$ cat src/rtl/atm_core_multi.sv
// atm_core_multi: multi-account ATM core covering card insertion, PIN check, withdraw/deposit and mini-statement.
// Define ATM_HIST_EN to build per-account transaction history and the STMT streaming state.
module atm_core_multi #(
   parameter int unsigned NUM_ACCOUNTS = 4,
   parameter int unsigned ID_W = $clog2(NUM_ACCOUNTS),
   parameter int unsigned PIN_DIGITS = 4,
   parameter logic [4*PIN_DIGITS-1:0] DEFAULT_PIN = 16'h0123,
   parameter int unsigned BAL_W = 16,
   parameter int unsigned AMT_W = 8,
   parameter int unsigned INIT_BAL = 1000,
   parameter int unsigned MAX_TRIES = 3,
   parameter int unsigned HIST_DEPTH = 4
) (
   input  logic             clk,
   input  logic             reset,
   input  logic             card_present,
   input  logic [ID_W-1:0]  card_id,
   input  logic             key_valid,
   input  logic [3:0]       key,
   input  logic             txn_valid,
   input  logic [1:0]       txn_type,
   input  logic [AMT_W-1:0] txn_amount,
   output logic [2:0]       status,
   output logic [BAL_W-1:0] balance,
   output logic             locked,
   output logic             stmt_valid,
   output logic [AMT_W:0]   stmt_data,
   output logic             stmt_last
);

   localparam int unsigned PIN_W  = 4 * PIN_DIGITS;
   localparam int unsigned DIG_W  = (PIN_DIGITS > 1) ? $clog2(PIN_DIGITS) : 1;
   localparam int unsigned FAIL_W = $clog2(MAX_TRIES + 1);
   localparam logic [DIG_W-1:0]  DIG_LAST = DIG_W'(PIN_DIGITS - 1);
   localparam logic [FAIL_W-1:0] FAIL_MAX = FAIL_W'(MAX_TRIES);

`ifdef ATM_HIST_EN
   localparam int unsigned PTR_W = (HIST_DEPTH > 1) ? $clog2(HIST_DEPTH) : 1;
   localparam int unsigned CNT_W = $clog2(HIST_DEPTH + 1);
   localparam logic [CNT_W-1:0] CNT_FULL = CNT_W'(HIST_DEPTH);
   localparam logic [PTR_W-1:0] PTR_LAST = PTR_W'(HIST_DEPTH - 1);

   typedef enum logic [2:0] {S_IDLE, S_PIN, S_MENU, S_STMT, S_HOLD} state_t;
`else
   typedef enum logic [2:0] {S_IDLE, S_PIN, S_MENU, S_HOLD} state_t;
`endif

   typedef enum logic [2:0] {
      ST_IDLE, ST_PIN, ST_MENU, ST_DONE, ST_NSF, ST_BADPIN, ST_LOCKED, ST_REJECT
   } status_t;

   state_t             state_q, state_n;
   status_t            status_q, status_n;
   logic [BAL_W-1:0]   balance_q, balance_n;
   logic               locked_q, locked_n;
   logic               card_q;
   logic [ID_W-1:0]    id_q, id_n;
   logic [PIN_W-1:0]   pin_q, pin_n;
   logic [DIG_W-1:0]   dig_q, dig_n;

   logic [BAL_W-1:0]   bal_mem [NUM_ACCOUNTS];
   logic [FAIL_W-1:0]  fail_mem [NUM_ACCOUNTS];
   logic               lock_mem [NUM_ACCOUNTS];

   logic               bal_we, fail_we, lock_we;
   logic [BAL_W-1:0]   bal_wd;
   logic [FAIL_W-1:0]  fail_wd;

   logic [BAL_W-1:0]   cur_bal, amt_ext;
   logic [BAL_W:0]     sum;
   logic [FAIL_W-1:0]  fail_inc;
   logic [PIN_W-1:0]   pin_shift;

   assign cur_bal   = bal_mem[id_q];
   assign amt_ext   = BAL_W'(txn_amount);
   assign sum       = {1'b0, cur_bal} + {1'b0, amt_ext};
   assign fail_inc  = fail_mem[id_q] + 1'b1;
   assign pin_shift = (pin_q << 4) | PIN_W'(key);

`ifdef ATM_HIST_EN
   logic [AMT_W:0]     hist_mem [NUM_ACCOUNTS][HIST_DEPTH];
   logic [PTR_W-1:0]   hist_ptr [NUM_ACCOUNTS];
   logic [CNT_W-1:0]   hist_cnt [NUM_ACCOUNTS];
   logic               hist_we;
   logic [AMT_W:0]     hist_wd;
   logic [CNT_W-1:0]   stmt_idx_q, stmt_idx_n;
   logic               stmt_valid_q, stmt_valid_n, stmt_last_q, stmt_last_n;
   logic [AMT_W:0]     stmt_data_q, stmt_data_n;
   logic [PTR_W-1:0]   cur_ptr;
   logic [CNT_W-1:0]   cur_cnt;

   assign cur_ptr = hist_ptr[id_q];
   assign cur_cnt = hist_cnt[id_q];

   // Slot holding the entry `age` writes back from the newest (age 0 = newest).
   function automatic logic [PTR_W-1:0] hist_pos(input logic [PTR_W-1:0] ptr,
                                                 input logic [CNT_W-1:0] age);
      int unsigned p;
      p = (32'(ptr) + HIST_DEPTH - 1 - 32'(age)) % HIST_DEPTH;
      return PTR_W'(p);
   endfunction

   assign stmt_valid = stmt_valid_q;
   assign stmt_data  = stmt_data_q;
   assign stmt_last  = stmt_last_q;
`else
   assign stmt_valid = 1'b0;
   assign stmt_data  = '0;
   assign stmt_last  = 1'b0;
`endif

   assign status  = status_q;
   assign balance = balance_q;
   assign locked  = locked_q;

   always_comb begin
      state_n   = state_q;
      status_n  = status_q;
      balance_n = balance_q;
      locked_n  = locked_q;
      id_n      = id_q;
      pin_n     = pin_q;
      dig_n     = dig_q;
      bal_we    = 1'b0;
      bal_wd    = cur_bal;
      fail_we   = 1'b0;
      fail_wd   = '0;
      lock_we   = 1'b0;
`ifdef ATM_HIST_EN
      hist_we      = 1'b0;
      hist_wd      = '0;
      stmt_idx_n   = stmt_idx_q;
      stmt_valid_n = 1'b0;
      stmt_data_n  = '0;
      stmt_last_n  = 1'b0;
`endif
      // Card removal aborts any session and drops a coincident strobe.
      if (state_q != S_IDLE && !card_present) begin
         state_n   = S_IDLE;
         status_n  = ST_IDLE;
         balance_n = '0;
         locked_n  = 1'b0;
         pin_n     = '0;
         dig_n     = '0;
      end else begin
         case (state_q)
            S_IDLE: begin
               if (card_present && !card_q) begin
                  id_n      = card_id;
                  pin_n     = '0;
                  dig_n     = '0;
                  balance_n = '0;
                  if (lock_mem[card_id]) begin
                     state_n  = S_HOLD;
                     status_n = ST_LOCKED;
                     locked_n = 1'b1;
                  end else begin
                     state_n  = S_PIN;
                     status_n = ST_PIN;
                     locked_n = 1'b0;
                  end
               end
            end
            S_PIN: begin
               if (key_valid && key == 4'hC) begin
                  state_n  = S_HOLD;
                  status_n = ST_IDLE;
               end else if (key_valid && key <= 4'd9) begin
                  if (dig_q == DIG_LAST) begin
                     pin_n   = '0;
                     dig_n   = '0;
                     fail_we = 1'b1;
                     if (pin_shift == DEFAULT_PIN) begin
                        fail_wd   = '0;
                        state_n   = S_MENU;
                        status_n  = ST_MENU;
                        balance_n = cur_bal;
                     end else begin
                        fail_wd = fail_inc;
                        if (fail_inc >= FAIL_MAX) begin
                           lock_we  = 1'b1;
                           state_n  = S_HOLD;
                           status_n = ST_LOCKED;
                           locked_n = 1'b1;
                        end else begin
                           status_n = ST_BADPIN;
                        end
                     end
                  end else begin
                     pin_n = pin_shift;
                     dig_n = dig_q + 1'b1;
                  end
               end
            end
            S_MENU: begin
               if (txn_valid) begin
                  balance_n = cur_bal;
                  case (txn_type)
                     2'd0: begin
                        if (txn_amount == '0)      status_n = ST_REJECT;
                        else if (amt_ext > cur_bal) status_n = ST_NSF;
                        else begin
                           bal_we    = 1'b1;
                           bal_wd    = cur_bal - amt_ext;
                           balance_n = cur_bal - amt_ext;
                           status_n  = ST_DONE;
`ifdef ATM_HIST_EN
                           hist_we = 1'b1;
                           hist_wd = {1'b0, txn_amount};
`endif
                        end
                     end
                     2'd1: begin
                        if (txn_amount == '0 || sum[BAL_W]) status_n = ST_REJECT;
                        else begin
                           bal_we    = 1'b1;
                           bal_wd    = sum[BAL_W-1:0];
                           balance_n = sum[BAL_W-1:0];
                           status_n  = ST_DONE;
`ifdef ATM_HIST_EN
                           hist_we = 1'b1;
                           hist_wd = {1'b1, txn_amount};
`endif
                        end
                     end
                     2'd2: begin
`ifdef ATM_HIST_EN
                        status_n = ST_DONE;
                        if (cur_cnt == '0) begin
                           stmt_last_n = 1'b1;
                        end else begin
                           stmt_valid_n = 1'b1;
                           stmt_data_n  = hist_mem[id_q][hist_pos(cur_ptr, '0)];
                           if (cur_cnt == CNT_W'(1)) begin
                              stmt_last_n = 1'b1;
                           end else begin
                              state_n    = S_STMT;
                              stmt_idx_n = CNT_W'(1);
                           end
                        end
`else
                        status_n = ST_REJECT;
`endif
                     end
                     default: begin
                        state_n   = S_HOLD;
                        status_n  = ST_IDLE;
                        balance_n = '0;
                     end
                  endcase
               end
            end
`ifdef ATM_HIST_EN
            S_STMT: begin
               stmt_valid_n = 1'b1;
               stmt_data_n  = hist_mem[id_q][hist_pos(cur_ptr, stmt_idx_q)];
               stmt_idx_n   = stmt_idx_q + 1'b1;
               if (stmt_idx_q == cur_cnt - 1'b1) begin
                  stmt_last_n = 1'b1;
                  state_n     = S_MENU;
               end
            end
`endif
            default: ;
         endcase
      end
   end

   always_ff @(posedge clk or negedge reset) begin
      if (!reset) begin
         state_q   <= S_IDLE;
         status_q  <= ST_IDLE;
         balance_q <= '0;
         locked_q  <= 1'b0;
         card_q    <= 1'b0;
         id_q      <= '0;
         pin_q     <= '0;
         dig_q     <= '0;
      end else begin
         state_q   <= state_n;
         status_q  <= status_n;
         balance_q <= balance_n;
         locked_q  <= locked_n;
         card_q    <= card_present;
         id_q      <= id_n;
         pin_q     <= pin_n;
         dig_q     <= dig_n;
      end
   end

   always_ff @(posedge clk or negedge reset) begin
      if (!reset) begin
         for (int unsigned a = 0; a < NUM_ACCOUNTS; a++) begin
            bal_mem[a]  <= BAL_W'(INIT_BAL);
            fail_mem[a] <= '0;
            lock_mem[a] <= 1'b0;
         end
      end else begin
         if (bal_we)  bal_mem[id_q]  <= bal_wd;
         if (fail_we) fail_mem[id_q] <= fail_wd;
         if (lock_we) lock_mem[id_q] <= 1'b1;
      end
   end

`ifdef ATM_HIST_EN
   always_ff @(posedge clk or negedge reset) begin
      if (!reset) begin
         stmt_idx_q   <= '0;
         stmt_valid_q <= 1'b0;
         stmt_data_q  <= '0;
         stmt_last_q  <= 1'b0;
         for (int unsigned a = 0; a < NUM_ACCOUNTS; a++) begin
            hist_ptr[a] <= '0;
            hist_cnt[a] <= '0;
            for (int unsigned j = 0; j < HIST_DEPTH; j++) hist_mem[a][j] <= '0;
         end
      end else begin
         stmt_idx_q   <= stmt_idx_n;
         stmt_valid_q <= stmt_valid_n;
         stmt_data_q  <= stmt_data_n;
         stmt_last_q  <= stmt_last_n;
         if (hist_we) begin
            hist_mem[id_q][cur_ptr] <= hist_wd;
            hist_ptr[id_q] <= (cur_ptr == PTR_LAST) ? '0 : cur_ptr + 1'b1;
            if (cur_cnt != CNT_FULL) hist_cnt[id_q] <= cur_cnt + 1'b1;
         end
      end
   end
`endif

endmodule
$ cat config.mk
export PLATFORM = asap7
export DESIGN_NAME = atm_core_multi
export DESIGN_NICKNAME = d
export VERILOG_FILES = /design/src/rtl/atm_core_multi.sv
export SDC_FILE = /design/constraint.sdc
export NUM_CORES = 1
export LEC_CHECK = 0
export BUFFER_PORTS_ARGS = -buffer_cell BUFx4_ASAP7_75t_R
export CAP_MARGIN = 20
export CORE_MARGIN = 1.2
export CORE_UTILIZATION = 55
export CORNER = BC
export CTS_CLUSTER_SIZE = 8
export DETAILED_ROUTE_END_ITERATION = 10
export GPL_TIMING_DRIVEN = 0
export PLACE_DENSITY = 0.75
export SYNTH_ARGS = -nofsm -noshare
export SYNTH_HDL_FRONTEND = slang
export SYNTH_SLANG_ARGS = --single-unit
$ cat constraint.sdc
# times in ps, capacitances in fF
create_clock -name clk -period 500 [get_ports clk]
set_input_delay 25 -clock clk [delete_from_list [all_inputs] [get_ports clk]]
set_output_delay 25 -clock clk [all_outputs]
set_load 10 [all_outputs]
==> reports/results.ini, run 1 <==
[setup_path]
reg2reg_depth=17
critPathMaxFanout=10
reg2reg_slack_ps=27
r2r_end=bal_mem[9]
worstPathArrival_ps=520
crit_path_end_kind=flip-flop
worstPathRequired_ps=547
crit_type=flip-flop to flip-flop
crit_path_start_kind=flip-flop
r2r-start=id_q[1]

[timing]
finalSetupViolations=0
finalCritPeriodShare_pct=94.6
maxClockFrequency_mhz=2110
rsz0062_at_grt=no
worst_pin_slew_ps=318
min_period_ps=473
hold_viol=7
tns_ps=0
max_slew_margin_pct=0.732
fin_skew_ps=4.62
whs_ps=-6.29
finalMaxSlewViolations=0

[route]
wire_per_inst_um=2.33
viasPerCell=7.70
vias=9421
drt_iter0_markers=248
dr.pass1.iters=4
drc_errors=0
totalWireLength_mm=2.85
ant_nets=0

[clock_network]
htreeDepth=4
tritoncts=done
cts-root-buf=BUFx4
numCtsBuffers=17
clk_latency_ps=63
clock_sinks=115
cts_resized=0
cts_hold_buf=12
cts_buffer_depth=2
cts_setup_buffers=0
clk_pin_slew_ps=12

[grt]
use_m4_pct=2.91
grt_max_degree=116
grt_overflow=0
grtUsagem3_pct=22.1
grt_pass1_wl_mm=4.38
grt_pass1_vias=8070
groute.usage.overall_pct=11.4
gr-max-usage-layer=M2
use_m2_pct=28.5

[synth]
synth.avg_cell_area_um2=0.138
synth-compound-area-share_pct=31.3
synthAdderAreaFrac_pct=1.33
synth.distinct_cells=51
synthFlopType=DFFASRHQNx1
synthSimpleGateAreaFrac_pct=22.2
synth_xor_area_share_pct=2.95
synth_warnings=1
synth_comb_area_leader=compound AO/OA/AOI/OAI gates
post_synth_instance_area_um2=125
syn_inst=907
synthArstFlopShare_pct=100
synth-seq-area-share_pct=34.8
synth-seq-cells=115

[final_layout]
num_antenna_cells=0
final_nets=1124
layout-drive-gt1-share_pct=35.0
layout-area-overhead-vs-synth_pct=15.2
final_cells=1223

[die]
initial_core_util_pct=56.1
row_count=55
die-area_um2=306
fp.dieH_um=17.5
core_um2=223
die_x_um=17.5
ios=52

[run_status]
status=complete, but fails checks
violations=hold timing

[place]
post-place-cells=1179
hpwl_mm=2.17
io_buffers=38
place_congestion=0.628

[power]
p_sw_uw=1270
p_comb_share_pct=65.4
sw_frac_of_total_pct=45.6
pwr-share-clk_pct=14.7
ir_drop_v=0.00609
power_frac_seq_pct=20.0
p_int_uw=1510
p_leak_uw=0.0814
p_per_area_nw_per_um2=19200

[job]
cap_violations=0

[hold_path]
hold_path.class=input port to async pin

-- Yosys cell counts (3+ instances only) --
cell type	n	area share [%]
DFFASRHQNx1	115	35
AND2x2	89	6.2
AO21x1	83	5.8
INVx1	78	2.7
NAND2x1	56	3.9
AOI21x1	48	4.5
NOR2x1	36	2.5
AND3x1	35	2.4
OAI21x1	35	3.3
BUFx2	34	2.0
OA21x2	33	2.7
OA211x2	28	2.6
OR2x2	25	1.7
OR3x1	23	1.6
XNOR2x2	20	2.6
AO211x2	14	2.6
AOI22x1	13	1.5
AOI211x1	12	1.7
AO221x1	11	1.3
AO32x1	10	0.93
OAI22x1	9	1.0
AND4x1	8	0.65
BUFx3	8	0.56
MAJx2	8	0.84
OR4x1	8	0.65
BUFx6f	7	0.82
AND5x1	5	0.47
OA22x2	5	0.58
AO22x1	4	0.42
BUFx12f	4	0.84
BUFx4f	4	0.37
OA31x2	4	0.70
AO31x2	3	0.56
FAx1	3	0.49
NAND3x2	3	0.70
NOR3x1	3	0.38
XOR2x2	3	0.38
-- metal layers --
metal / vias up / wire, um
M1: 3447 / -
M2: 5206 / 1070
M3: 696 / 1350
M4: 67 / 375
M5: 5 / 62
M6: 0 / 1
M7: - / 0
-- cell families (layout without fill, tap and decap cells) --
logic type,Yosys count,count (layout)
buffers and inverters,136,218
adders and majority gates,11,11
other,2,126
and+or+nand+nor,299,299
AOI/OAI and AO/OA,321,321
DFF,115,115
xor gates and xnor gates,23,23
-- placed cells by master, fill, tap and decap left out, types with 5 or more instances in the layout --
cell type and instances:
OAI21x1 35, OR4x1 8, OA22x2 5, AO32x1 10, AND3x1 35, BUFx6f 7, AO21x1 83, BUFx3 8
AOI21x1 48, OA21x2 33, NAND2x1 56, BUFx4 39, XNOR2x2 20, AND4x1 8, NOR2x1 36, OA211x2 28
AND2x2 89, AO221x1 11, AND5x1 5, MAJx2 8, BUFx10 16, TIEHIx1 115, DFFASRHQNx1 115, INVx1 78
BUFx2 46, AOI211x1 12, OR3x1 23, AO211x2 14, OAI22x1 9, OR2x2 25, AOI22x1 13, TIELOx1 11
INVx5 6
-- power by group through the flow --
stage | logic [uW] | registers (uW) | clock network, uW
after floorplan | 1570 | 550 | 0
after global placement | 1780 | 558 | 0
after detailed placement | 1790 | 561 | 0
after CTS | 1800 | 553 | 408
after global routing | 1870 | 560 | 421
final | 1810 | 553 | 406
-- worst max-delay path by stage --
stage,startpoint,to,slack [ps],depth (start not counted)
2_1_floorplan,id_q[0],bal_mem[39],90,18
3_5_place_dp,id_q[1],bal_mem[13],38,17
3_3_place_gp,id_q[1],bal_mem[13],38,17
6_report,id_q[1],bal_mem[9],27,17
5_1_grt,id_q[1],bal_mem[28],13,18
4_1_cts,id_q[1],bal_mem[9],35,17
-- cell type report --
| cell class | instances | area, um^2 |
|---|---|---|
| tap | 110 | 3.21 |
| tie | 126 | 5.51 |
| clock buffer | 18 | 3.60 |
| inverter | 79 | 3.50 |
| fill | 1248 | 78.7 |
| sequential | 115 | 43.6 |
| buffer | 57 | 5.72 |
| timing repair buffer | 50 | 4.75 |
| multi-input combinational | 654 | 72.2 |
| clock inverter | 14 | 2.07 |
-- sequential cells by signal, summed over array words and instances, names as in the netlist --
register / cells
card_q: 1
dig_q: 2
lock_mem: 4
balance: 16
fail_mem: 8
id_q: 2
locked: 1
state_q: 2
status: 3
pin_q: 12
bal_mem: 64
-- stage by stage --
step | hold slack [ps] | utilization, % | total power [uW] | setup WS (ps) | area, um^2
finish | -6.29 | 64.7 | 2770 | 26.9 | 144
CTS | 0.806 | 64.7 | 2760 | 34.7 | 144
global route | 1.19 | 64.7 | 2850 | 12.7 | 144
floorplan | -0.792 | - | 2120 | 89.5 | 131
detailed placement | 33.2 | 61.7 | 2350 | 37.8 | 138
global placement | 33.1 | 61.7 | 2340 | 38.0 | 138
-- worst max-delay path, cell delays in order, from the launching register on --
cell and delay (ps):
DFFASRHQNx1 45, BUFx3 22, BUFx2 31, BUFx2 32, AND2x2 20, AOI21x1 16, NAND2x1 17, FAx1 24
INVx1 18, OA31x2 25, OA33x2 25, AOI211x1 25, OAI21x1 26, AO21x2 32, BUFx6f 23, AND3x2 28
BUFx6f 19, AO21x1 17
(Power assumes the default switching activity.)
==> inputs of run 2 (changes only) <==
--- a/config.mk
+++ b/config.mk
@@ -8,12 +8,12 @@
 export BUFFER_PORTS_ARGS = -buffer_cell BUFx4_ASAP7_75t_R
 export CAP_MARGIN = 20
 export CORE_MARGIN = 1.2
-export CORE_UTILIZATION = 55
+export CORE_UTILIZATION = 60
 export CORNER = BC
 export CTS_CLUSTER_SIZE = 8
 export DETAILED_ROUTE_END_ITERATION = 10
 export GPL_TIMING_DRIVEN = 0
-export PLACE_DENSITY = 0.75
+export PLACE_DENSITY = 0.8
 export SYNTH_ARGS = -nofsm -noshare
 export SYNTH_HDL_FRONTEND = slang
 export SYNTH_SLANG_ARGS = --single-unit
==> constraint.sdc (replaced) <==
# times in ps, capacitances in fF
create_clock -name clk -period 520 [get_ports clk]
set_input_delay 26 -clock clk [delete_from_list [all_inputs] [get_ports clk]]
set_output_delay 26 -clock clk [all_outputs]
set_load 10 [all_outputs]
==> run 2 against run 1 <==
The flow finishes with violations (hold timing, slew limit). Core utilization rose by 6.5 points. Worst hold slack improved by 1.8 ps. Highest routed layer is now M5. Final cell count fell by 0.57%. Wire length fell by 3.2%. Fmax barely moved. Clock-buffer cell count rose by 4. Sequential share of layout area rose by 0.14 points. Power fell by 3.6%. Critical endpoint is now bal_mem[41]. Via count fell by 0.29%. Die area fell by 7.2%. Register-to-register slack improved by 20 ps. Non-clock buffer count did not move.
==> reports/results.ini, run 2 (synthesis gave the netlist of run 1 again) <==
[timing]
finalMaxSlewViolations=16  ; +16
maxClockFrequency_mhz=2110  ; about the same
fin_skew_ps=4.37  ; -0.254 ps
finalCritPeriodShare_pct=91.0  ; -3.6 points
hold_viol=1  ; -6
finalSetupViolations=0  ; unchanged
max_slew_margin_pct=-2.20  ; -2.9 points
min_period_ps=473  ; +0.221 ps
setup_slack_ps=46.6  ; +19.8 ps
rsz0062_at_grt=no
whs_ps=-4.53  ; +1.76 ps
tns_ps=0  ; unchanged
worst_pin_slew_ps=327  ; +9.38 ps

[die]
row_count=52  ; -5.5%
ios=52  ; unchanged
die-area_um2=284  ; -7.2%
fp.dieH_um=16.8  ; -3.7%
core_um2=202  ; -9.5%
die_x_um=16.8  ; -3.7%
initial_core_util_pct=62.0  ; +5.9 points

[route]
ant_nets=0  ; unchanged
dr.pass1.iters=4  ; unchanged
totalWireLength_mm=2.76  ; -3.2%
wire_per_inst_um=2.27  ; -2.6%
drt_iter0_markers=184  ; -26%
viasPerCell=7.73  ; +0.29%
drc_errors=0  ; unchanged
vias=9394  ; -0.29%

[clock_network]
clk_pin_slew_ps=12  ; about the same
cts_buffer_depth=2  ; unchanged
clk_latency_ps=63  ; about the same
numCtsBuffers=17  ; unchanged
cts_setup_buffers=0  ; unchanged
cts-root-buf=BUFx4
htreeDepth=4  ; unchanged
tritoncts=done
clock_sinks=115  ; unchanged

[setup_path]
path_buf_inv=6  ; unchanged
startpoint=id_q[1]
cpPeakStageDelay_ps=44  ; about the same
crit_path_start_kind=flip-flop
reg2reg_depth=17  ; unchanged
worstPathArrival_ps=521  ; about the same
path_cells=BUFx3 -> BUFx2 -> BUFx2 -> AND2x2 -> AOI21x1 -> NAND2x1 -> FAx1 -> INVx1 -> OA31x2 -> OA33x2 -> AOI211x1 -> OAI21x1 -> AO21x2 -> BUFx6f -> AND3x2 -> BUFx6f -> AO21x1
reg2reg_slack_ps=47  ; +20 ps
cpLargestDelayFamily=compound AO/OA/AOI/OAI gates
crit_path_end_kind=flip-flop
cp_slowest_cell=DFFASRHQNx1
crit_cells=17  ; unchanged
worstSetupEndpoint=bal_mem[41]
r2r_end=bal_mem[41]
r2r-start=id_q[1]
critPathMaxFanout=10  ; unchanged
crit_type=flip-flop to flip-flop
worstPathRequired_ps=568  ; +20 ps

[final_layout]
multi_input_comb_area_um2=72.2  ; unchanged
seqCellArea_um2=43.6  ; unchanged
nFillCells=1089  ; -13%
layout-area-overhead-vs-synth_pct=14.7
layout-drive-gt1-share_pct=34.9  ; -0.058 points
largest_reg_flops=64  ; unchanged
mostFrequentLayoutCells=115 x DFFASRHQNx1, 115 x TIEHIx1, 89 x AND2x2, 83 x AO21x1, 78 x INVx1
final_nets=1124  ; unchanged
top_register=bal_mem
num_antenna_cells=0  ; unchanged

[grt]
grt_pass1_wl_mm=4.33  ; -1.1%
groute.usage.overall_pct=12.0  ; +0.60 points
grt_max_degree=116  ; unchanged
grt_overflow=0  ; unchanged
grt_pass1_vias=8244  ; +2.2%

[run_status]
status=complete, but fails checks
violations=hold timing, slew limit

[place]
io_buffers=38  ; unchanged
hpwl_mm=2.11  ; -2.9%
place_congestion=0.608  ; -3.2%
post-place-ws_ps=58.3  ; +20.5 ps

[power]
p_per_area_nw_per_um2=18600  ; -3.2%
ir_drop_v=0.00499  ; -18%
p_leak_uw=0.0816  ; +0.25%

[job]
cap_violations=0  ; unchanged

[hold_path]
hold_path.class=input port to async pin

-- run 2: cell types whose count changed in the layout (fill, tap and decap cells not counted) --
cell | before | now
INVx5 | 6 | 2
BUFx12 | 1 | 4
CKINVDCx6p67 | 3 | 0
INVx4 | 4 | 7
BUFx2 | 46 | 47
INVx3 | 2 | 1
-- run 2: where the power goes --
part	internal, uW	switching, uW
combinational	769	971
sequential	465	67.0
clock	246	154
-- run 2: how the worst min path moves through the flow --
stage	slack [ps]	start	end
floorplan	0.2	reset	bal_mem[19]
global placement	34	card_present	card_q
detailed placement	34	card_present	card_q
CTS	5	key[1]	pin_q[1]
global route	3	reset	bal_mem[52]
finish	-5	reset	bal_mem[52]
-- run 2: area by class of cell --
cell class / count / area share (%)
buffer: 57 / 3.98
clock buffer: 22 / 3.05
inverter: 79 / 2.44
timing repair buffer: 50 / 3.31
tie: 126 / 3.84
multi-input combinational: 654 / 50.3
tap: 104 / 2.11
clock inverter: 9 / 0.559
sequential: 115 / 30.4
-- run 2: metal layers --
| layer | track usage, % | up-vias | wire (um) |
|---|---|---|---|
| M7 | 0 | - | 0 |
| M6 | 0 | 0 | 0 |
| M5 | 2.53 | 0 | 55 |
| M4 | 2.51 | 57 | 385 |
| M3 | 23.6 | 714 | 1340 |
| M2 | 30.0 | 5175 | 980 |
| M1 | - | 3448 | - |
-- run 2: metrics by stage --
stage / total power [uW] / hold WS [ps] / utilization (%) / cell area [um^2] / cells
CTS: 2660 / 4.78 / 71.1 / 143 / 1215
floorplan: 2030 / 0.208 / - / 131 / 1031
global placement: 2240 / 34.3 / 68.2 / 137 / 1173
detailed placement: 2260 / 34.3 / 68.2 / 137 / 1173
finish: 2670 / -4.53 / 71.2 / 144 / 1216
global route: 2750 / 3.50 / 71.2 / 144 / 1216
-- run 2: timing repair --
action,CTS,global route
resized for setup,0,0
endpoints found under the hold margin,7,7
hold buffers,11,1
==> inputs of run 3 (changes only) <==
==> constraint.sdc (replaced) <==
# times in ps, capacitances in fF
create_clock -name clk -period 520 [get_ports clk]
set_input_delay 52 -clock clk [delete_from_list [all_inputs] [get_ports clk]]
set_output_delay 52 -clock clk [all_outputs]
set_load 10 [all_outputs]
==> run 3 against run 2 <==
Non-clock buffer count fell by 11. Largest cell class unchanged. Critical path type unchanged. Combinational power barely moved. Fmax rose by 0.34%. Critical path depth did not move. Largest power group unchanged. Sequential power barely moved. Worst setup slack improved by 1.6 ps. Clock power barely moved. The run still ends with hold timing, slew limit unresolved.
==> reports/results.ini, run 3 (synthesis gave the netlist of run 1 again) <==
[run_status]
status=complete, but fails checks
violations=hold timing, slew limit

[route]
ant_nets=0  ; unchanged
wire_per_inst_um=2.28  ; +0.29%
wl_m4_um=399  ; +3.6%
dr.pass1.iters=4  ; unchanged
drt_iter0_markers=164  ; -11%
drc_errors=0  ; unchanged
viasPerCell=7.68  ; -0.62%
wl_m3_mm=1.33  ; -1.3%
vias=9251  ; -1.5%
m2Wirelength_um=968  ; -1.2%
totalWireLength_mm=2.75  ; -0.62%

[die]
die_x_um=16.8  ; unchanged
row_count=52  ; unchanged
ios=52  ; unchanged
core_um2=202  ; unchanged
die-area_um2=284  ; unchanged
fp.dieH_um=16.8  ; unchanged
initial_core_util_pct=62.0  ; unchanged

[timing]
hold_viol=1  ; unchanged
worst_pin_slew_ps=397  ; +70.2 ps
rsz0062_at_grt=no
maxClockFrequency_mhz=2120  ; +0.34%
finalMaxSlewViolations=64  ; +48
max_slew_margin_pct=-24.1  ; -22 points
fin_skew_ps=4.13  ; -0.232 ps
finalSetupViolations=0  ; unchanged
tns_ps=0  ; unchanged
whs_ps=-2.30  ; +2.22 ps
min_period_ps=472  ; -1.59 ps
finalCritPeriodShare_pct=90.7  ; -0.31 points

[power]
ir_drop_v=0.00498  ; -0.14%
power_frac_seq_pct=19.9  ; about the same
pwr-share-clk_pct=15.0  ; about the same
p_sw_uw=1190  ; -0.10%
p_leak_uw=0.0811  ; -0.59%
p_int_uw=1480  ; about the same
sw_frac_of_total_pct=44.6  ; about the same
p_per_area_nw_per_um2=18700  ; +0.48%
p_comb_share_pct=65.1  ; about the same

[setup_path]
worstPathRequired_ps=567  ; about the same
worstPathArrival_ps=519  ; -2 ps
path_buf_inv=6  ; unchanged
crit_path_start_kind=flip-flop
cpLargestDelayFamily=compound AO/OA/AOI/OAI gates
crit_type=flip-flop to flip-flop
cp_slowest_cell=DFFASRHQNx1
cpPeakStageDelay_ps=44  ; about the same
critPathMaxFanout=10  ; unchanged
path_cells=BUFx3 -> BUFx2 -> BUFx2 -> AND2x2 -> AOI21x1 -> NAND2x1 -> FAx1 -> INVx1 -> OA31x2 -> OA33x2 -> AOI211x1 -> OAI21x1 -> AO21x2 -> BUFx6f -> AND3x2 -> BUFx6f -> AO21x1
crit_path_end_kind=flip-flop

[grt]
grt_pass1_wl_mm=4.31  ; -0.53%
grt_max_degree=116  ; unchanged
grt_pass1_vias=8193  ; -0.62%
groute.usage.overall_pct=11.9  ; -0.059 points
grt_overflow=0  ; unchanged

[hold_path]
hold_path.class=input port to async pin

[place]
place_congestion=0.608  ; unchanged
hpwl_mm=2.11  ; unchanged
io_buffers=38  ; unchanged
placed_cell_area_um2=137  ; unchanged

[final_layout]
multi_input_comb_area_um2=72.2  ; unchanged
stdcell_area_um2=143  ; -0.56%
mostFrequentLayoutCells=115 x DFFASRHQNx1, 115 x TIEHIx1, 89 x AND2x2, 83 x AO21x1, 78 x INVx1
largest_reg_flops=64  ; unchanged
nFillCells=1087  ; -0.18%
num_antenna_cells=0  ; unchanged
seqCellArea_um2=43.6  ; unchanged
layout-area-overhead-vs-synth_pct=14.1
final_nets=1113  ; -0.98%
layout-drive-gt1-share_pct=34.2  ; -0.65 points
top_register=bal_mem

[clock_network]
clk_pin_slew_ps=12  ; about the same
htreeDepth=4  ; unchanged
tritoncts=done
numCtsBuffers=17  ; unchanged
cts_buffer_depth=2  ; unchanged
cts_resized=0  ; unchanged
clk_latency_ps=63  ; about the same
cts-root-buf=BUFx4
clock_sinks=115  ; unchanged

[job]
cap_violations=0  ; unchanged

## run 3: changes by cell type in the layout (fill, tap and decap cells not counted), sizes merged
cell,previous run,this run
BUF,129,118
## run 3: routing by layer
metal / vias to the layer above / part of all wire [%] / track usage (%)
M1: 3425 / - / -
M2: 5035 / 35 / 29.7
M3: 723 / 48 / 23.4
M4: 68 / 15 / 2.64
M5: 0 / 1.9 / 2.51
M6: 0 / 0 / 0
M7: - / 0 / 0
## run 3: per-stage QoR
step	utilization (%)	hold WS [ps]	std cells	setup slack [ps]	total power [uW]
after floorplan	-	26.2	1031	110	2030
after global placement	68.2	37.1	1173	59.0	2240
after detailed placement	68.2	37.2	1173	58.3	2260
after CTS	70.8	6.87	1205	55.2	2660
after global routing	70.8	4.86	1205	33.0	2750
final	70.8	-2.30	1205	48.2	2670
## run 3: cell type report
cell class	instances	share of cell area, %
multi-input cells	654	50.6
plain buffers	57	4.00
well taps	104	2.13
inverters	79	2.45
repair buffers	39	2.77
clock buffers	22	3.06
tie cells	126	3.86
clock inverters	9	0.562
flip-flops and latches	115	30.5
## run 3: power groups by stage
stage               Clock [uW]  Sequential [uW]  Combinational (uW)
floorplan                    0              529                1510
global placement             0              536                1710
detailed placement           0              538                1720
CTS                        402              532                1720
global route               413              538                1800
finish                     399              533                1740
## run 3: final timing paths
check	startpoint	to	slack (ps)	cells after the start
hold reg to reg	pin_q[10]	pin_q[10]	37	1
min in group clk	card_present	card_q	7	2
hold / removal	reset	bal_mem[52]	-2	1
max in group asynchronous	reset	bal_mem[9]	362	1
setup / recovery	id_q[1]	bal_mem[45]	48	17
setup reg to reg	id_q[1]	bal_mem[45]	48	17
## run 3: timing repair
action                     CTS  global route
hold endpoints to repair     1             0
hold buffers                 1             0
setup buffers                0             0
setup endpoints to repair    0             0
